### src/rtl/lc3_mem_pkg.sv
// rtl/lc3_mem_pkg.sv - shared types and defaults for the LC-3 memory arbiter
package lc3_mem_pkg;

  localparam int AW_DEF = 16;
  localparam int DW_DEF = 16;

  typedef enum logic [2:0] {
    IDLE,
    F_ACC,
    D_ACC,
    D_PTR,
    D_GAP,
    D_IND
  } arb_state_t;

  typedef enum logic {
    REQ_F,
    REQ_D
  } req_id_t;

  // Only F_ACC belongs to the fetch side; every other busy state serves D.
  function automatic req_id_t owner_of(input arb_state_t s);
    return (s == F_ACC) ? REQ_F : REQ_D;
  endfunction

endpackage

### src/rtl/lc3_mem_timer.sv
// rtl/lc3_mem_timer.sv - per-access timeout counter (load/count/expire)
module lc3_mem_timer #(
  parameter int TIMEOUT = 64
) (
  input  logic clk,
  input  logic rst_n,
  input  logic load,
  input  logic count,
  output logic expire
);

  localparam int TW = $clog2(TIMEOUT + 1);

  // Holds the number of strobe cycles elapsed including the current one.
  logic [TW-1:0] timer;

  always_ff @(posedge clk or negedge rst_n) begin
    if (!rst_n) begin
      timer <= '0;
    end else if (load) begin
      timer <= TW'(1);
    end else if (count) begin
      timer <= timer + TW'(1);
    end else begin
      timer <= '0;
    end
  end

  assign expire = (timer == TW'(TIMEOUT));

endmodule

### src/rtl/lc3_mem_arbiter.sv
// rtl/lc3_mem_arbiter.sv - shares the LC-3 memory port between fetch and data requesters
module lc3_mem_arbiter
  import lc3_mem_pkg::*;
#(
  parameter int AW           = AW_DEF,
  parameter int DW           = DW_DEF,
  parameter int TIMEOUT      = 64,
  parameter int MAX_D_STREAK = 2
) (
  input  logic          clk,
  input  logic          rst_n,
  input  logic          f_req,
  input  logic [AW-1:0] f_addr,
  output logic          f_gnt,
  output logic          f_done,
  output logic [DW-1:0] f_rdata,
  input  logic          d_req,
  input  logic          d_we,
  input  logic          d_ind,
  input  logic [AW-1:0] d_addr,
  input  logic [DW-1:0] d_wdata,
  output logic          d_gnt,
  output logic          d_done,
  output logic [DW-1:0] d_rdata,
  output logic          d_err,
  output logic          f_err,
  output logic          mem_en,
  output logic          mem_we,
  output logic [AW-1:0] mem_addr,
  output logic [DW-1:0] mem_wdata,
  input  logic [DW-1:0] mem_rdata,
  input  logic          mem_complete,
  output logic          busy
);

  localparam int SW = (MAX_D_STREAK < 1) ? 1 : $clog2(MAX_D_STREAK + 1);

  arb_state_t    state;
  logic [SW-1:0] streak;
  logic [AW-1:0] ptr;

  logic    in_access;
  logic    arb_ok;
  logic    expire;
  logic    t_load;
  logic    t_count;
  req_id_t winner;

  assign in_access = (state == F_ACC) || (state == D_ACC) ||
                     (state == D_PTR) || (state == D_IND);

  // No arbitration while a done pulse is visible: the finishing requester
  // has not yet had a chance to drop its request.
  assign arb_ok = (state == IDLE) && !f_done && !d_done && (f_req || d_req);

  always_comb begin
    winner = REQ_D;
    if (f_req && (!d_req || streak == SW'(MAX_D_STREAK))) begin
      winner = REQ_F;
    end
  end

  assign t_load  = arb_ok || (state == D_GAP);
  assign t_count = in_access && !mem_complete && !expire;

  lc3_mem_timer #(
    .TIMEOUT(TIMEOUT)
  ) u_timer (
    .clk   (clk),
    .rst_n (rst_n),
    .load  (t_load),
    .count (t_count),
    .expire(expire)
  );

  always_ff @(posedge clk or negedge rst_n) begin
    if (!rst_n) begin
      state     <= IDLE;
      streak    <= '0;
      ptr       <= '0;
      f_gnt     <= 1'b0;
      f_done    <= 1'b0;
      f_err     <= 1'b0;
      f_rdata   <= '0;
      d_gnt     <= 1'b0;
      d_done    <= 1'b0;
      d_err     <= 1'b0;
      d_rdata   <= '0;
      mem_en    <= 1'b0;
      mem_we    <= 1'b0;
      mem_addr  <= '0;
      mem_wdata <= '0;
      busy      <= 1'b0;
    end else begin
      f_gnt  <= 1'b0;
      d_gnt  <= 1'b0;
      f_done <= 1'b0;
      d_done <= 1'b0;
      f_err  <= 1'b0;
      d_err  <= 1'b0;

      if (in_access && !mem_complete && expire) begin
        // Timeout aborts the whole operation, including a pending D_IND.
        mem_en <= 1'b0;
        busy   <= 1'b0;
        state  <= IDLE;
        if (owner_of(state) == REQ_F) begin
          f_done  <= 1'b1;
          f_err   <= 1'b1;
          f_rdata <= '0;
        end else begin
          d_done  <= 1'b1;
          d_err   <= 1'b1;
          d_rdata <= '0;
        end
      end else begin
        case (state)
          IDLE: begin
            if (arb_ok) begin
              mem_en <= 1'b1;
              busy   <= 1'b1;
              if (winner == REQ_F) begin
                f_gnt    <= 1'b1;
                mem_we   <= 1'b0;
                mem_addr <= f_addr;
                streak   <= '0;
                state    <= F_ACC;
              end else begin
                d_gnt    <= 1'b1;
                mem_addr <= d_addr;
                if (f_req && streak != SW'(MAX_D_STREAK)) begin
                  streak <= streak + SW'(1);
                end
                if (d_ind) begin
                  mem_we <= 1'b0;
                  state  <= D_PTR;
                end else begin
                  mem_we    <= d_we;
                  mem_wdata <= d_wdata;
                  state     <= D_ACC;
                end
              end
            end
          end

          F_ACC, D_ACC, D_IND: begin
            if (mem_complete) begin
              mem_en <= 1'b0;
              busy   <= 1'b0;
              state  <= IDLE;
              if (state == F_ACC) begin
                f_done  <= 1'b1;
                f_rdata <= mem_rdata;
              end else begin
                d_done <= 1'b1;
                if (!mem_we) begin
                  d_rdata <= mem_rdata;
                end
              end
            end
          end

          D_PTR: begin
            if (mem_complete) begin
              ptr    <= mem_rdata[AW-1:0];
              mem_en <= 1'b0;
              state  <= D_GAP;
            end
          end

          D_GAP: begin
            mem_en    <= 1'b1;
            mem_addr  <= ptr;
            mem_we    <= d_we;
            mem_wdata <= d_wdata;
            state     <= D_IND;
          end

          default: begin
            mem_en <= 1'b0;
            busy   <= 1'b0;
            state  <= IDLE;
          end
        endcase
      end
    end
  end

endmodule

### config.mk
export PLATFORM = ihp-sg13g2
export DESIGN_NAME = lc3_mem_arbiter
export DESIGN_NICKNAME = d
export VERILOG_FILES = /design/src/rtl/lc3_mem_pkg.sv /design/src/rtl/lc3_mem_timer.sv /design/src/rtl/lc3_mem_arbiter.sv
export SDC_FILE = /design/constraint.sdc
export NUM_CORES = 1
export LEC_CHECK = 0
export BUFFER_PORTS_ARGS = -buffer_cell sg13g2_buf_2
export CAP_MARGIN = 20
export CORE_MARGIN = 20
export CORE_UTILIZATION = 57
export DETAILED_ROUTE_END_ITERATION = 12
export PLACE_DENSITY = 0.9
export SLEW_MARGIN = 10
export SYNTH_ARGS = -nofsm -noshare
export SYNTH_HDL_FRONTEND = slang
export SYNTH_HIERARCHICAL = 1
export SYNTH_SLANG_ARGS = --single-unit
### constraint.sdc
create_clock -name clk -period 2.5 [get_ports clk]
set_clock_uncertainty 0.05 [all_clocks]
set_input_delay 0.25 -clock clk [delete_from_list [all_inputs] [get_ports clk]]
set_output_delay 0.25 -clock clk [all_outputs]
set_load 0.1 [all_outputs]
# Yosys cells after proc, flatten, opt, wreduce, memory -nomap -nowiden
# Index checks and enable logic that the tools add are counted.
# totals
in_bits	71
ff_bits	101
latchBits	0
mem_bits_ro	0
ram_bits	0
memories	0
out_inout_bits	73
wordCells	134
# op_classes
muxes	57
n_div	0
n_eq_ne	21
shifts	0
bitwise	1
add_sub_neg	2
n_reduce_logical	36
mul	0
n_lt_le_gt_ge	0
# ops
op	count
$mux 16	16
$pmux 16 s2	2
$mux 1	26
$ne 2x2->1 const B	8
$mux 7	2
$mux 3	4
$pmux 3 s4	1
$reduce_and 3->1	4
$reduce_and 5->1	2
$logic_and 1x1->1	8
$reduce_and 4->1	2
$reduce_bool 2->1	4
$add 7x1->7 const B	1
$eq 7x7->1 const B	1
$eq 3x2->1 const B	2
$eq 3x3->1 const B	2
$logic_or 1x1->1	6
$mux 2	3
$ne 3x2->1 const B	2
$pmux 1 s3	2
$logic_not 1->1	5
$ne 2x1->1 const B	2
$reduce_or 4->1	1
$eq 3x1->1 const B	1
other kinds (10)	10

# Logic depth before layout (Yosys ltp)
# Gate-level depths: netlist (run 1).
# logic_depth
ltp_word	8
ltp_mapped	10
depth_no_buf	8

# Cells and area by module
# The synthesis (run 1) kept the hierarchy.
# modules_own_cells
mod	cells_per_inst	instances	area_per_inst_um2
lc3_mem_arbiter	368	1	7826.6
lc3_mem_timer	33	1	607.8

# Worst setup path before layout (run 1)
# No wires, ideal clock.
# synth_timing
kind	register -> register
from	register u_timer.timer[0]
to	register d_rdata[10]
stages_incl_launch_ff	10
setup_time_ps	126
n_path_buf	3
t_arrival_ps	1359
synth_period_minus_slack_ps	1535
t_required_ps	2324
path_slack_ps	965
cell_sequence	dfrbpq_1 -> or4_2 -> nor4_1 -> nor2b_1 -> o21ai_1 -> buf_4 -> a22oi_1 -> buf_4 -> buf_8 -> mux2_1
# synth_between
elab_chain_cells	4
elab_cells_between_ends	8
cone_classes	3 x eq/ne; 1 x mux; 4 x reduce/logical
# synth_rtl
item	line	source
start, declared	lc3_mem_timer.sv:15	logic [TW-1:0] timer;
start signal, assigned	lc3_mem_timer.sv:23	timer <= timer + TW'(1);
$eq 7x7->1 *	lc3_mem_timer.sv:29	assign expire = (timer == TW'(TIMEOUT));
net expire	lc3_mem_arbiter.sv:44	logic expire;
$logic_and 1x1->1 *	lc3_mem_arbiter.sv:102	if (in_access && !mem_complete && expire) begin
$ne 2x2->1 (no line) (tied with other cells)	--	
$reduce_and 5->1 (no line)	--	
end signal, assigned	lc3_mem_arbiter.sv:157	d_rdata <= mem_rdata;
end, declared	lc3_mem_arbiter.sv:24	output logic [DW-1:0] d_rdata,
# Mark *: on every way through the listed nets, which the timed path passes. The rest lies on a longest branch.
# A chain may end at the register's enable or synchronous reset.

# Worst setup path in the final report (run 1)
# layout_timing
from	register u_timer.timer[0]
to	register d_rdata[9]
# The elaborated chain is that of the path after synthesis.

==> results of run 1 <==
flip-flops by register name, summed over array words and instances, names as in the netlist, 2 cells and up:
register / cells
d_rdata: 16
f_rdata: 16
mem_addr: 16
mem_wdata: 16
ptr: 16
state: 3
streak: 2
u_timer/timer: 7
through the flow:
step | std cells | hold slack, ns | power [W] | setup slack, ns | area [um2]
5_1_grt | 595 | 0.02026 | 0.008268 | 0.2023 | 10210
2_1_floorplan | 401 | 0.2380 | 0.006341 | 0.9650 | 8435
4_1_cts | 595 | 0.03883 | 0.007988 | 0.3463 | 10210
6_report | 595 | 0.04891 | 0.007974 | 0.2893 | 10210
3_5_place_dp | 567 | 0.2344 | 0.007088 | 0.3686 | 9754
3_3_place_gp | 567 | 0.2331 | 0.007013 | 0.5503 | 9754
cells in the final DEF, fill, tap and decap left out, types with 3 or more instances in the layout:
cell type	n
buf_2	143
o21ai_1	73
a21o_1	4
dfrbpq_1	101
nand4_1	3
nand3_1	5
and2_1	16
nor2b_1	22
buf_8	17
nor4_1	3
nand2b_1	6
buf_1	49
nand2_1	8
inv_1	20
a22oi_1	18
or2_1	4
nor2_1	13
a21oi_1	6
nand3b_1	3
mux2_1	66
layout make-up:
cell class | instances | area, um2
Clock inverter | 11 | 59.88
Fill cell | 589 | 4024
Sequential cell | 101 | 4948
Inverter | 10 | 56.25
Multi-Input combinational cell | 263 | 3074
Timing Repair Buffer | 193 | 1677
Clock buffer | 17 | 391.9
synth_stat cells, drive strengths merged:
| cell | n |
|---|---|
| dfrbpq | 101 |
| o21ai | 73 |
| mux2 | 66 |
| buf | 27 |
| nor2b | 22 |
| a22oi | 18 |
| and2 | 16 |
| nor2 | 14 |
| inv | 10 |
| nand2 | 8 |
| a21oi | 7 |
| nand2b | 6 |
| nand3 | 5 |
| a21o | 4 |
| or2 | 4 |
| nand3b | 3 |
| nand4 | 3 |
| nor3 | 3 |
| nor4 | 3 |
| and4 | 2 |
| xnor2 | 2 |
| xor2 | 2 |
| and3 | 1 |
| or4 | 1 |
worst paths after layout:
path	to	depth (start not counted)
min in group asynchronous	f_rdata[11]	1
setup reg to reg	d_rdata[9]	7
hold / removal	mem_wdata[5]	2
hold reg to reg	mem_addr[10]	2
max in group asynchronous	ptr[0]	4
setup / recovery	d_rdata[9]	7
power by group through the flow:
stage	Combinational (W)	Sequential, W	Clock (W)
after global routing	0.00377	0.00353	0.000970
after floorplan	0.00105	0.00530	0
final	0.00361	0.00348	0.000891
after global placement	0.00354	0.00348	0
after CTS	0.00361	0.00348	0.000901
after detailed placement	0.00359	0.00349	0
worst reg2reg max path: cells and delay by family, from the launching register on:
kind	cells	stage delay, ns
compound gates	2	0.69
buf+inv	1	0.23
simple gates	3	0.71
mux	1	0.18
flops	1	0.23
cells by family after synthesis:
kind of cell | after synthesis | share of synthesized area
compound gates | 102 | 0.1159
xor+xnor | 4 | 0.006884
buf+inv | 37 | 0.04905
flops | 101 | 0.5866
mux | 66 | 0.1420
simple gates | 91 | 0.09960
metal layers:
layer   global-route usage  vias to the layer above  wire (um)
Metal5                   0                        -         23
Metal4            0.002620                        4        803
Metal1                   -                     1887          -
Metal2              0.2472                     1720       9647
Metal3              0.1471                      131       7897
==> run_results.csv, run 1 <==
group,metric,value,unit
pwr,p_int,0.004622,W
sta,hold_viol_final,0,
floorplan,tap_cells,0,
hold_path,hold_path_class,"in2reg",
sta,slew_violations,0,
drt,drtIter0Drc,189,
worst_setup_path,slowest_delay,0.45,ns
placed_design,hpwl,14.65,mm
final_layout,drive_above_1_share,0.2790,
grt,grt_antenna_before_repair,0,
final_layout,diodes,0,
pwr,combPwrFrac,0.452,
grt,first_global_vias,3921,
status,status,"complete, but fails checks",
worst_setup_path,crit_family,"simple AND/OR/NAND/NOR gates",
pwr,power.switching,0.003351,W
floorplan,dieHeight,161.7,um
sta,tightestPinTransition,0.4663,ns
pwr,pwr-share-clk,0.112,
pwr,p_seq_frac,0.436,
placed_design,portBuffers,143,
status,violations,"fanout limit",
sta,fin_setup_tns,0,ns
floorplan,start_util,0.5928,
worst_setup_path,critPathLaunchType,"register",
floorplan,io_pins,144,
drt,wl_per_cell,30.88,um
yosys,yosysTopAreaCell,"dfrbpq_1",
final_layout,area_growth,20.99,%
worst_setup_path,crit_path_cell_trace,"or4_2, nor4_1, nor2b_1, o21ai_1, a22oi_1, buf_1, mux2_1",
clocking,clk-insertion-delay-late,0.34,ns
clocking,cts_tree,"done",
pwr,peakVddDrop,8.036,mV
final_layout,finalNetCount,657,
hold_path,hp-start,"d_wdata[5]",
yosys,synth_top_area_frac,0.5866,
sta,fmax,452.3,MHz
worst_setup_path,cp_max_fo,7,
clocking,clk_path_buf_depth,2,
worst_setup_path,path_class,"reg2reg",
final_layout,final_core_util,0.7172,
placed_design,globalplace.congestion,0.5731,
worst_setup_path,crit_buf_inv,1,
sta,final.min_clock_period,2.211,ns
sta,rsz0062_at_grt,"no",
grt,grt_start_max_net_pins,17,
yosys,yosysSeqAreaShare,0.5866,
grt,gr-total-overflow,0,
sta,setup_violations,0,
drt,num_vias,3742,
sta,drv_fanout,1,
yosys,syn_inst,401,
floorplan,design.die.area,26130,um2
clocking,cts.sinks,101,
floorplan,rows,31,
worst_setup_path,slowest_stage,"a22oi_1",
worst_setup_path,r2r-start,"u_timer/timer[0]",
worst_setup_path,crit_required,2.67,ns
clocking,cts_resized,0,
clocking,clkTransAtPathRegs,0.04,ns
worst_setup_path,endpoint_kind,"register",
clocking,cts_root_buf,"buf_4",
sta,period_share,0.8843,
worst_setup_path,crit_arrival,2.38,ns
worst_setup_path,cp-startpoint,"u_timer/timer[0]",
clocking,hold_buffers,0,
yosys,yosysWarnings,4,
floorplan,die-width,161.7,um
yosys,yosys.cell_types.count,32,
yosys,synth.area.top_cells,"dfrbpq_1 59%, mux2_1 14%, o21ai_1 7.9%",
pwr,p_per_area,781.3,nW/um2
yosys,synth_nets,472,
clocking,post-cts-setup-buffers,0,
drt,antenna_left,0,
drt,firstDrtPassIters,4,
grt,track_usage,0.09616,
yosys,synth_seq_cells,101,
worst_setup_path,r2r_slack,0.29,ns
yosys,synth.cell_area,8435,um2
pwr,swShare,0.4203,
clocking,cts-buffers-inserted,17,
pwr,p_leak,333.1,nW
grt,grt_pass1_wl,27.97,mm
drt,postRouteWirelength,18.37,mm
floorplan,core_area,14230,um2
job,max_cap_violations,0,
sta,relSlewSlack,0.8140,
drt,drcViolationCount,0,
clocking,htreeDepth,4,
yosys,avgSynthCellArea,21.04,um2
drt,avgViaCountPerCell,6.289,
(Power assumes the default switching activity.)
==> run 2: changes to the inputs <==
--- a/config.mk
+++ b/config.mk
@@ -8,11 +8,10 @@
 export BUFFER_PORTS_ARGS = -buffer_cell sg13g2_buf_2
 export CAP_MARGIN = 20
 export CORE_MARGIN = 20
-export CORE_UTILIZATION = 57
+export CORE_UTILIZATION = 56
 export DETAILED_ROUTE_END_ITERATION = 12
-export PLACE_DENSITY = 0.9
+export PLACE_DENSITY = 0.89
 export SLEW_MARGIN = 10
 export SYNTH_ARGS = -nofsm -noshare
 export SYNTH_HDL_FRONTEND = slang
-export SYNTH_HIERARCHICAL = 1
 export SYNTH_SLANG_ARGS = --single-unit
==> run 2 against run 1 <==
  * The flow still finishes with violations (fanout limit)
  * Total power shrank 5.0%
  * Routed wire length shrank 5.7%
  * Worst setup slack improved by 0.53 ns
  * Clock-buffer cell count unchanged
  * Non-clock buffer count shrank 9
  * Critical path type unchanged
  * Largest cell class unchanged
  * Largest power group is now registers
==> run_results.csv, run 2 <==
group,metric,value,unit
drt,drt-metal2-wl,8.425,mm
final_layout,layout_commonest_cell,"buf_2",
worst_setup_path,r2r-start,"state[0]",
grt,grt_start_max_net_pins,17,
grt,gr-total-overflow,0,
hold_path,min_path_cells,3,
sta,slew_violations,0,
drt,drtIter0Drc,256,
yosys,yosysSeqAreaShare,0.6103,
clocking,clk-insertion-delay-late,0.33,ns
yosys,syn_inst,387,
worst_setup_path,crit_family,"buffers and inverters",
sta,fmax,595.6,MHz
yosys,yosys.cell_types.count,30,
worst_setup_path,crit_path_cell_trace,"buf_1, nor2_2, buf_1, and2_1, nor2_2, buf_1, buf_1, mux2_1",
grt,grt.busiest_layer,"Metal2",
drt,avgViaCountPerCell,6.014,
sta,tightestPinTransition,0.4816,ns
worst_setup_path,crit_buf_inv,4,
yosys,synth_nets,458,
grt,grt_pass1_wl,26.22,mm
pwr,p_leak,340.0,nW
worst_setup_path,rr_worst_depth,8,
clocking,cts_root_buf,"buf_4",
grt,first_global_vias,3684,
clocking,clkTransAtPathRegs,0.04,ns
sta,hold_ws,0.05101,ns
clocking,cts.sinks,101,
worst_setup_path,crit_required,2.67,ns
floorplan,core_area,14060,um2
drt,drcViolationCount,0,
grt,grtUsagemetal4,0.0008823,
yosys,synth_top_area_frac,0.6103,
sta,fin_setup_tns,0,ns
drt,antenna_left,0,
hold_path,hp-start,"mem_rdata[4]",
clocking,htreeDepth,4,
grt,gr-usage-metal3,0.1492,
floorplan,design.die.area,25710,um2
yosys,yosysWarnings,1,
clocking,post-cts-setup-buffers,0,
status,status,"complete, but fails checks",
sta,final.min_clock_period,1.679,ns
floorplan,io_pins,144,
drt,wl_per_cell,30.01,um
final_layout,diodes,0,
drt,num_vias,3470,
clocking,hold_buffers,0,
yosys,yosysMostFrequentCell,"dfrbpq_1",
worst_setup_path,cpMostUsedCell,"buf_1",
worst_setup_path,crit_arrival,1.85,ns
yosys,yosysTopAreaCell,"dfrbpq_1",
sta,relSlewSlack,0.8079,
yosys,synth.area.top_cells,"dfrbpq_1 61%, mux2_1 9.4%, nand2_1 6.4%",
clocking,cts-buffers-inserted,17,
sta,hold_viol_final,0,
clocking,cts_tree,"done",
floorplan,die-width,160.3,um
worst_setup_path,critPathLaunchType,"register",
job,max_cap_violations,0,
floorplan,rows,31,
grt,track_usage,0.09130,
placed_design,place_ws,0.8315,ns
hold_path,whs_endpoint,"f_rdata[4]",
drt,firstDrtPassIters,4,
worst_setup_path,rr_endpoint,"mem_wdata[13]",
status,violations,"fanout limit",
floorplan,start_util,0.5766,
drt,dr_wl_metal4,680,um
worst_setup_path,endpoint_kind,"register",
yosys,synth.cell_area,8109,um2
worst_setup_path,slowest_stage,"buf_1",
sta,layout_setup_ws,0.8210,ns
drt,wl_metal3,8.197,mm
final_layout,area_growth,21.39,%
sta,setup_violations,0,
worst_setup_path,slowest_delay,0.25,ns
placed_design,portBuffers,143,
final_layout,finalNetCount,639,
worst_setup_path,cp_max_fo,8,
sta,drv_fanout,1,
worst_setup_path,path_class,"reg2reg",
grt,grt_antenna_before_repair,0,
yosys,netlist_top_cells_count,"101 x dfrbpq_1, 71 x nand2_1, 42 x mux2_1",
floorplan,dieHeight,160.3,um
final_layout,fill_cells,610,
clocking,clk_path_buf_depth,2,
placed_design,hpwl,14.04,mm
placed_design,globalplace.congestion,0.5976,
final_layout,drive_above_1_share,0.3033,
pwr,p_per_area,769.9,nW/um2
clocking,cts_resized,0,
floorplan,tap_cells,0,
yosys,ys.flop_type,"dfrbpq_1",
drt,postRouteWirelength,17.32,mm
hold_path,hold_path_class,"in2reg",
sta,rsz0062_at_grt,"no",
worst_setup_path,r2r_slack,0.82,ns
yosys,synth_seq_cells,101,
sta,period_share,0.6716,
yosys,avgSynthCellArea,20.95,um2
final_layout,final_cell_mix,"144 x buf_2, 101 x dfrbpq_1, 71 x nand2_1",
grt,use_metal2,0.2239,
pwr,peakVddDrop,11.43,mV
run 2: area by class of cell:
class	instances	area [um2]	share of cell area
multi-input cells	257	2809	0.2853
clock inverters	11	59.88	0.006083
repair buffers	184	1597	0.1622
inverters	7	38.10	0.003871
flip-flops and latches	101	4948	0.5027
clock buffers	17	391.9	0.03982
run 2: logic make-up after synthesis:
logic type | after synthesis | share of synthesized area
AOI/OAI and AO/OA | 68 | 0.08943
DFF | 101 | 0.6103
xor gates and xnor gates | 6 | 0.01074
and+or+nand+nor | 135 | 0.1374
buffers and inverters | 29 | 0.04341
muxes | 48 | 0.1088
run 2: how the worst max path moves through the flow:
stage	start	cells after the start	endpoint
after floorplan	f_done	7	mem_addr[4]
after global placement	f_req	9	mem_addr[15]
after detailed placement	state[0]	8	mem_wdata[13]
after CTS	state[0]	8	mem_wdata[13]
after global routing	state[0]	8	mem_wdata[13]
final	state[0]	8	mem_wdata[13]
run 2: worst register-to-register path: stages (launching register included):
cell,delay [ns]
dfrbpq_1,0.20
buf_1,0.16
nor2_2,0.09
buf_1,0.13
and2_1,0.14
nor2_2,0.14
buf_1,0.20
buf_1,0.25
mux2_1,0.21
run 2: metrics by stage:
stage	std cells	power, W	utilization	instance area (um2)
2_1_floorplan	387	0.006029	-	8109
3_3_place_gp	549	0.006638	0.6679	9391
3_5_place_dp	549	0.006717	0.6679	9391
4_1_cts	577	0.007611	0.7000	9843
5_1_grt	577	0.007845	0.7000	9843
6_report	577	0.007578	0.7000	9843
run 2: where the power goes:
| part | switching (W) | internal [W] |
|---|---|---|
| Sequential | 0.000255 | 0.00317 |
| Clock | 0.000391 | 0.000496 |
| Combinational | 0.00245 | 0.000817 |
| Total | 0.00310 | 0.00448 |
run 2: metal layers:
layer   share of wire  vias to the layer above
Metal1              -                     1763
Metal2           0.49                     1597
Metal3           0.47                      104
Metal4          0.039                        6
Metal5        0.00064                        -
